[config.mk]
export PLATFORM = ihp-sg13g2
export DESIGN_NAME = fifo_dp_ctl
export DESIGN_NICKNAME = d
export VERILOG_FILES = /design/src/rtl/fifo_dp_ctl.sv
export SDC_FILE = /design/constraint.sdc
export NUM_CORES = 2
export LEC_CHECK = 0
export BUFFER_PORTS_ARGS = -buffer_cell sg13g2_buf_2
export CAP_MARGIN = 20
export CORE_AREA = 18 18 825 828
export CTS_CLUSTER_DIAMETER = 40
export DETAILED_ROUTE_END_ITERATION = 16
export DIE_AREA = 0 0 843 846
export HOLD_SLACK_MARGIN = 0.06
export PLACE_DENSITY = 0.88
export SLEW_MARGIN = 15
export SYNTH_ARGS = -nofsm -noshare
export SYNTH_HDL_FRONTEND = slang
export SYNTH_HIERARCHICAL = 1
export SYNTH_MEMORY_MAX_BITS = 65536
export SYNTH_SLANG_ARGS = --single-unit
[constraint.sdc]
create_clock -name clk -period 2.93 [get_ports clk]
set_clock_uncertainty 0.2 [all_clocks]
set_input_delay 0.4395 -clock clk [delete_from_list [all_inputs] [get_ports clk]]
set_output_delay 0.4395 -clock clk [all_outputs]
set_load 0.02 [all_outputs]
[src/rtl/fifo_dp_ctl.sv]
// First-word-fall-through FIFO controller around a dual-port RAM.
// Prefetches RAM words into a 2-entry registered staging buffer.
module ram_dp #(
    parameter int unsigned DATAWIDTH = 9,
    parameter int unsigned ADDRWIDTH = 9
) (
    input  logic                 clk,
    input  logic                 wr_en,
    input  logic [ADDRWIDTH-1:0] wr_addr,
    input  logic [DATAWIDTH-1:0] wr_data,
    input  logic                 rd_en,
    input  logic [ADDRWIDTH-1:0] rd_addr,
    output logic [DATAWIDTH-1:0] rd_data
);
    logic [DATAWIDTH-1:0] mem_q [0:(1<<ADDRWIDTH)-1];
    logic [DATAWIDTH-1:0] rd_data_q;

    always_ff @(posedge clk) begin
        if (wr_en) mem_q[wr_addr] <= wr_data;
        if (rd_en) rd_data_q <= mem_q[rd_addr];
    end

    assign rd_data = rd_data_q;
endmodule

module fifo_dp_ctl #(
    parameter int unsigned DATAWIDTH = 9,
    parameter int unsigned ADDRWIDTH = 9
) (
    input  logic                 clk,
    input  logic                 reset_l,
    input  logic                 clear,
    input  logic [DATAWIDTH-1:0] in_data,
    input  logic                 in_valid,
    output logic                 in_ready,
    output logic [DATAWIDTH-1:0] out_data,
    output logic                 out_valid,
    input  logic                 out_ready,
    output logic [ADDRWIDTH:0]   count
);
    localparam logic [ADDRWIDTH:0]   DEPTH   = {1'b1, {ADDRWIDTH{1'b0}}};
    localparam logic [ADDRWIDTH:0]   CNT_ONE = {{ADDRWIDTH{1'b0}}, 1'b1};
    localparam logic [ADDRWIDTH-1:0] PTR_ONE = {{(ADDRWIDTH-1){1'b0}}, 1'b1};

    logic [ADDRWIDTH-1:0] wr_ptr_q, wr_ptr_d;
    logic [ADDRWIDTH-1:0] rd_ptr_q, rd_ptr_d;
    logic [ADDRWIDTH:0]   ram_cnt_q, ram_cnt_d;
    logic [ADDRWIDTH:0]   count_q, count_d;
    logic                 in_ready_q, in_ready_d;
    logic                 rd_vld_q, rd_vld_d;
    logic [1:0]           stg_vld_q, stg_vld_d;
    logic [DATAWIDTH-1:0] stg0_q, stg0_d;
    logic [DATAWIDTH-1:0] stg1_q, stg1_d;

    logic                 push;
    logic                 pop;
    logic                 rd_issue;
    logic [1:0]           occ;
    logic [DATAWIDTH-1:0] ram_rd_data;

    ram_dp #(
        .DATAWIDTH(DATAWIDTH),
        .ADDRWIDTH(ADDRWIDTH)
    ) u_ram (
        .clk    (clk),
        .wr_en  (push & ~clear),
        .wr_addr(wr_ptr_q),
        .wr_data(in_data),
        .rd_en  (rd_issue),
        .rd_addr(rd_ptr_q),
        .rd_data(ram_rd_data)
    );

    always_comb begin
        push = in_valid & in_ready_q;
        pop  = stg_vld_q[0] & out_ready;
        // staging slots that stay committed after this edge's pop
        occ = {1'b0, stg_vld_q[0]} + {1'b0, stg_vld_q[1]}
            + {1'b0, rd_vld_q} - {1'b0, pop};
        rd_issue = (ram_cnt_q != '0) && (occ < 2'd2) && !clear;

        wr_ptr_d   = wr_ptr_q;
        rd_ptr_d   = rd_ptr_q;
        ram_cnt_d  = ram_cnt_q;
        count_d    = count_q;
        rd_vld_d   = rd_issue;
        stg_vld_d  = stg_vld_q;
        stg0_d     = stg0_q;
        stg1_d     = stg1_q;

        if (push) wr_ptr_d = wr_ptr_q + PTR_ONE;
        if (rd_issue) rd_ptr_d = rd_ptr_q + PTR_ONE;

        unique case ({push, rd_issue})
            2'b10:   ram_cnt_d = ram_cnt_q + CNT_ONE;
            2'b01:   ram_cnt_d = ram_cnt_q - CNT_ONE;
            default: ram_cnt_d = ram_cnt_q;
        endcase

        unique case ({push, pop})
            2'b10:   count_d = count_q + CNT_ONE;
            2'b01:   count_d = count_q - CNT_ONE;
            default: count_d = count_q;
        endcase

        if (pop) begin
            stg0_d    = stg1_q;
            stg_vld_d = {1'b0, stg_vld_q[1]};
        end
        if (rd_vld_q) begin
            if (!stg_vld_d[0]) begin
                stg0_d       = ram_rd_data;
                stg_vld_d[0] = 1'b1;
            end else begin
                stg1_d       = ram_rd_data;
                stg_vld_d[1] = 1'b1;
            end
        end

        if (clear) begin
            wr_ptr_d  = '0;
            rd_ptr_d  = '0;
            ram_cnt_d = '0;
            count_d   = '0;
            rd_vld_d  = 1'b0;
            stg_vld_d = 2'b00;
        end

        in_ready_d = (count_d != DEPTH);
    end

    always_ff @(posedge clk or negedge reset_l) begin
        if (!reset_l) begin
            wr_ptr_q   <= '0;
            rd_ptr_q   <= '0;
            ram_cnt_q  <= '0;
            count_q    <= '0;
            in_ready_q <= 1'b0;
            rd_vld_q   <= 1'b0;
            stg_vld_q  <= 2'b00;
            stg0_q     <= '0;
            stg1_q     <= '0;
        end else begin
            wr_ptr_q   <= wr_ptr_d;
            rd_ptr_q   <= rd_ptr_d;
            ram_cnt_q  <= ram_cnt_d;
            count_q    <= count_d;
            in_ready_q <= in_ready_d;
            rd_vld_q   <= rd_vld_d;
            stg_vld_q  <= stg_vld_d;
            stg0_q     <= stg0_d;
            stg1_q     <= stg1_d;
        end
    end

    assign in_ready  = in_ready_q;
    assign out_valid = stg_vld_q[0];
    assign out_data  = stg0_q;
    assign count     = count_q;
endmodule

After elaboration in Yosys (flattened, before gate mapping)
Memories as Yosys holds them, arrays and structs flattened. A register that Yosys moved wholly into a read port is not among the register bits.
Cells that the tools add are included.
{"block": "word_totals", "ramBits": 4608, "register_bits": 60, "memories": 1, "in_bits": 14, "wordCells": 55}
{"name": "u_ram.mem_q", "words": 512, "width": 9, "rd": 1, "rd_clocked_by_memory_dff": 1, "write_ports": 1, "line": "15", "rtl": "logic [DATAWIDTH-1:0] mem_q [0:(1<<ADDRWIDTH)-1];"}
{"block": "op_classes", "bitwise": 4, "muxes": 18, "addsub": 9, "eq_ne": 5, "n_reduce_logical": 8, "order_cmp": 1}
{"op": "2-to-1 mux 9 bit", "n": 7}
{"op": "one-hot mux 10 bit (2 select lines)", "n": 2}
{"op": "adder 10 x 1 -> 10 bit, second input constant", "n": 2}
{"op": "2-to-1 mux 10 bit", "n": 2}
{"op": "subtractor 10 x 1 -> 10 bit, second input constant", "n": 2}
{"op": "adder 9 x 1 -> 9 bit, second input constant", "n": 2}
{"op": "inequality test 10 bit, second input constant", "n": 1}
{"op": "nonzero test 10 bit", "n": 1}
{"op": "2-to-1 mux 2 bit", "n": 3}
{"op": "== test 2 x 1 -> 1 bit, second input constant", "n": 2}
{"op": "== test 2 bit, second input constant", "n": 2}
{"op": "2-to-1 mux 1 bit", "n": 4}
{"op": "nonzero test 2 bit", "n": 2}
{"op": "AND 1 bit", "n": 3}
{"op": "nonzero test 3 bit", "n": 1}
{"op": "adder 1 x 1 -> 2 bit", "n": 1}
{"op": "adder 2 x 1 -> 2 bit", "n": 1}
{"op": "logical AND 1 bit", "n": 2}
{"op": "< comparator 2 bit, second input constant", "n": 1}
{"op": "AND reduction 2 bit", "n": 1}
{"op": "subtractor 2 x 1 -> 2 bit", "n": 1}
{"op": "logical NOT 1 bit", "n": 1}
{"op": "inverter 1 bit", "n": 1}

Depth between registers and ports, before layout
{"block": "depth", "word_depth": 9, "ltp_mapped": 15}

Cells and area by module
The synthesis kept the hierarchy.
{"mod": "ram_dp", "n_inst": 1, "area_each_um2": 396543.3, "cells_per_inst": 14235, "seq_area_each_um2": 226181.3}
{"mod": "fifo_dp_ctl", "n_inst": 1, "area_each_um2": 5784.2, "cells_per_inst": 309, "seq_area_each_um2": 2939.3}

Worst setup path before layout
No wires, ideal clock.
{"block": "synth_timing", "path_kind": "input-to-reg", "from": "input clear", "to": "memory u_ram.mem_q[9][0]", "arrival_time_ps": 1879, "setup_slack_ps": 729, "stages": 15, "n_path_buf": 9, "cell_sequence": "buf_4 -> buf_1 -> buf_1 -> nor2_1 -> buf_2 -> nor2b_1 -> buf_2 -> and2_1 -> buf_2 -> nand2_1 -> buf_2 -> buf_4 -> nor2_1 -> buf_4 -> mux2_1"}
{"block": "synth_between", "elab_chain_cells": 4}
{"item": "start: declaration", "line": "32", "rtl": "input logic clear,"}
{"item": "inverter 1 bit", "line": "66", "rtl": ".wr_en (push & ~clear),"}
{"item": "AND 1 bit", "line": "66"}
{"item": "2-to-1 mux 1 bit", "line": "19", "rtl": "if (wr_en) mem_q[wr_addr] <= wr_data;"}
{"item": "2-to-1 mux 1 bit (not written as such)", "line": "19"}
{"item": "end: declaration", "line": "15"}
Every way passes these cells.

==> results.py <==
metrics = {
    "grt": {
        "grt_pass1_vias": 156300,
        "grt-ovfl-total": 0,
        "antenna_found_initial": 7,
        "grt_pass1_wl_um": 1510000,
        "grt_max_degree": 17,
        "track_usage_pct": 18.94,
    },
    "setup_path": {
        "start_kind": "flip-flop",
        "reg2reg_to": "u_ram/rd_data[5]$_DFFE_PP_",
        "worstSetupPathType": "flip-flop to flip-flop",
        "worstSetupStartpoint": "rd_ptr_q[3]$_DFFE_PN0P_",
        "slowest_delay_ps": 300,
        "crit_slowest_cell": "buf_4",
        "timing.critical_path.cells": "buf_1 -> nor2b_1 -> buf_4 -> buf_2 -> a22oi_1 -> nand3_1 -> nand4_1 -> o21ai_1 -> a221oi_1 -> nand3b_1 -> a21oi_1",
        "worstPathMaxFanout": 8,
        "worstRegToRegCells": 11,
        "cp-endpoint": "u_ram/rd_data[5]$_DFFE_PP_",
        "required_ps": 3160,
        "crit_arrival_ps": 3290,
        "rrSetupSlack_ps": -120,
        "reg2reg_from": "rd_ptr_q[3]$_DFFE_PN0P_",
        "endpoint_kind": "flip-flop",
    },
    "clocking": {
        "tritoncts": "built",
        "clock_sinks": 4677,
        "clk_pin_slew_ps": 30,
        "clk_latency_ps": 590,
        "cts_made_buffers": 977,
        "clk_path_buf_depth": 5,
        "cts_htree_levels": 7,
        "ctsRootBufferMaster": "buf_16",
    },
    "routing": {
        "antenna_left": 0,
        "dr.first_iter.drc_count": 17670,
        "highest_layer": "Metal5",
        "viasPerCell": 7.336,
        "vias": 159800,
        "drcViolationCount": 0,
        "wl_metal2_um": 504400,
        "dr_wl_metal4_um": 150800,
        "firstDrtPassIters": 6,
        "wl_per_cell_um": 51.15,
        "wl_um": 1114000,
        "route.metal3.wl_um": 443000,
    },
    "placed_design": {
        "place.gp.congestion": 0.5616,
        "hpwl_um": 721600,
        "dp_cells": 20180,
        "io_buffers": 34,
    },
    "timing": {
        "hold_viol_final": 0,
        "holdWs_ps": 113.7,
        "slew_headroom_pct": 66.22,
        "finalSetupViolations": 5,
        "slew_viol_final": 0,
        "min_period_over_period_pct": 104.2,
        "drv_fanout": 7,
        "grt_setup_unrepaired": "yes",
        "fmax_mhz": 327.6,
        "worst_pin_slew_ps": 847.1,
        "fin_setup_tns_ps": -299.9,
        "setup_slack_ps": -122.3,
        "finalCriticalPeriod_ps": 3052,
    },
    "synthesis": {
        "synth-xor-area-share_pct": 0.1191,
        "synth.largest_area_cell": "dfrbpq_1",
        "synth_ff_type": "dfrbpq_1",
        "synth_comb_area_leader": "multiplexers",
        "synth_seq_area_share_pct": 56.95,
        "yosys_warnings": 4,
        "synth_cell_types": 42,
        "yosys-top-cells-area": "dfrbpq_1 (57%), mux2_1 (22%), mux4_1 (11%), buf_4 (1.7%), buf_8 (1.3%)",
        "synth.avg_cell_area_um2": 27.66,
        "synth_top_area_share_pct": 56.95,
        "synthMuxAreaShare_pct": 32.83,
        "netlist_area_um2": 402300,
        "synth_compound_area_share_pct": 1.611,
        "postSynthCellCount": 14540,
        "ys_ff_latch": 4677,
        "synth-simple-area-share_pct": 3.053,
    },
    "pwr": {
        "leakagePower_nw": 14670,
        "powerDensity_nw_per_um2": 372.4,
        "ir_drop_v": 0.02873,
        "power.total_mw": 183.7,
    },
    "floorplanning": {
        "dieHeight_um": 846,
        "start_util_pct": 61.68,
        "core_area_um2": 652300,
        "die_x_um": 843,
        "pin_count": 35,
        "die_area_um2": 713200,
        "num_rows": 214,
        "taps": 0,
    },
    "finish": {
        "utilization_pct": 75.61,
        "finalNonFillerCells": 21780,
        "layout-drive-gt1-share_pct": 11.34,
        "area_growth_pct": 22.58,
        "num-nets-final": 21210,
    },
    "run_status": {
        "status": "complete, but fails checks",
        "violations": "max-fanout violations, negative setup slack",
    },
    "worst_hold_path": {
        "hold_class": "flip-flop to flip-flop",
    },
    "job": {
        "drv_cap": 0,
    },
}
layout by cell type, fill, tap and decap left out, types with 171 or more instances in the layout:
master	n
a22oi_1	223
inv_1	191
o21ai_1	171
nor2_1	507
buf_2	610
mux2_1	4881
tiehi	4617
buf_4	217
mux4_1	1141
dfrbpq_1	4674
buf_16	1052
nand2_1	406
buf_1	1710
buf_8	296
critical path, delay by kind of cell, from the launching register on:
family	cells	cell delay, ps
AO/OA/AOI/OAI	4	750
buffers and inverters	3	750
flip-flops	1	270
AND/OR/NAND/NOR	4	900
area by class of cell:
| cell class | instances | area (um2) |
|---|---|---|
| fill | 20180 | 159100 |
| multi-input combinational | 8146 | 151500 |
| tie | 4617 | 33510 |
| clock inverter | 384 | 2762 |
| sequential | 4677 | 229100 |
| timing repair buffer | 2739 | 26010 |
| clock buffer | 1161 | 50030 |
| inverter | 35 | 197.8 |
| antenna | 19 | 103.4 |
how the worst min path moves through the flow:
stage / from / to / slack, ps / cells past startpoint
final: u_ram/mem_q[52][5]$_DFFE_PP_ / u_ram/mem_q[52][5]$_DFFE_PP_ / 110 / 1
after global routing: u_ram/mem_q[260][2]$_DFFE_PP_ / u_ram/mem_q[260][2]$_DFFE_PP_ / 120 / 1
after floorplan: u_ram/rd_data[0]$_DFFE_PP_ / u_ram/rd_data[0]$_DFFE_PP_ / 90 / 2
after CTS: u_ram/mem_q[224][3]$_DFFE_PP_ / u_ram/mem_q[224][3]$_DFFE_PP_ / 120 / 1
after global placement: u_ram/mem_q[55][0]$_DFFE_PP_ / u_ram/mem_q[55][0]$_DFFE_PP_ / 110 / 1
after detailed placement: u_ram/mem_q[213][0]$_DFFE_PP_ / u_ram/mem_q[213][0]$_DFFE_PP_ / 110 / 1
cell usage after synthesis, types with 93 or more instances:
cell      count
a21oi_1     101
a221oi_1     93
a22oi_1     223
buf_1       594
buf_2       364
buf_4       459
buf_8       218
dfrbpq_1   4677
mux2_1     4883
mux4_1     1141
nand2_1     408
nand2b_1    127
nand3_1     117
nor2_1      511
o21ai_1     171
kinds of logic (layout without fill, tap and decap cells):
family | Yosys count | count (layout)
buffers and inverters | 1720 | 4319
xor gates and xnor gates | 33 | 33
and+or+nand+nor | 1482 | 1482
other | 1 | 4636
AOI/OAI and AO/OA | 607 | 607
muxes | 6024 | 6024
DFF | 4677 | 4677
where the power goes:
group	switching (mW)	total (mW)	internal (mW)
Sequential	0.338	87.4	87.1
Clock	25.1	80.3	55.2
Combinational	8.46	16.0	7.50
stage by stage:
step | instance area, um2 | worst slack [ps]
final | 493200 | -122.3
after global routing | 493100 | -93.31
after CTS | 492600 | 4.063
after detailed placement | 439300 | -447.4
after global placement | 439200 | -447.1
after floorplan | 435800 | 729.1
state kept, by name, summed over array words and instances, names as in the netlist:
signal / count
u_ram/mem_q: 4608
count: 10
ram_cnt_q: 10
out_data: 9
rd_ptr_q: 9
stg1_q: 9
u_ram/rd_data: 9
wr_ptr_q: 9
stg_vld_q: 2
in_ready: 1
rd_vld_q: 1
routing by layer:
metal / vias to the layer above / GRT usage [%]
Metal1: 67630 / -
Metal2: 78480 / 43.98
Metal3: 12690 / 27.52
Metal4: 959 / 5.463
Metal5: - / 0.7606
timing repair:
item,CTS,global route
hold buffers,15,0
setup buffers,5,12
hold endpoints to repair,139,0
endpoints found under the setup margin,10,72
pin swaps,17,31
gates cloned,0,0
resized for setup,52,83
Note: power is estimated with default switching activity, not from simulation.
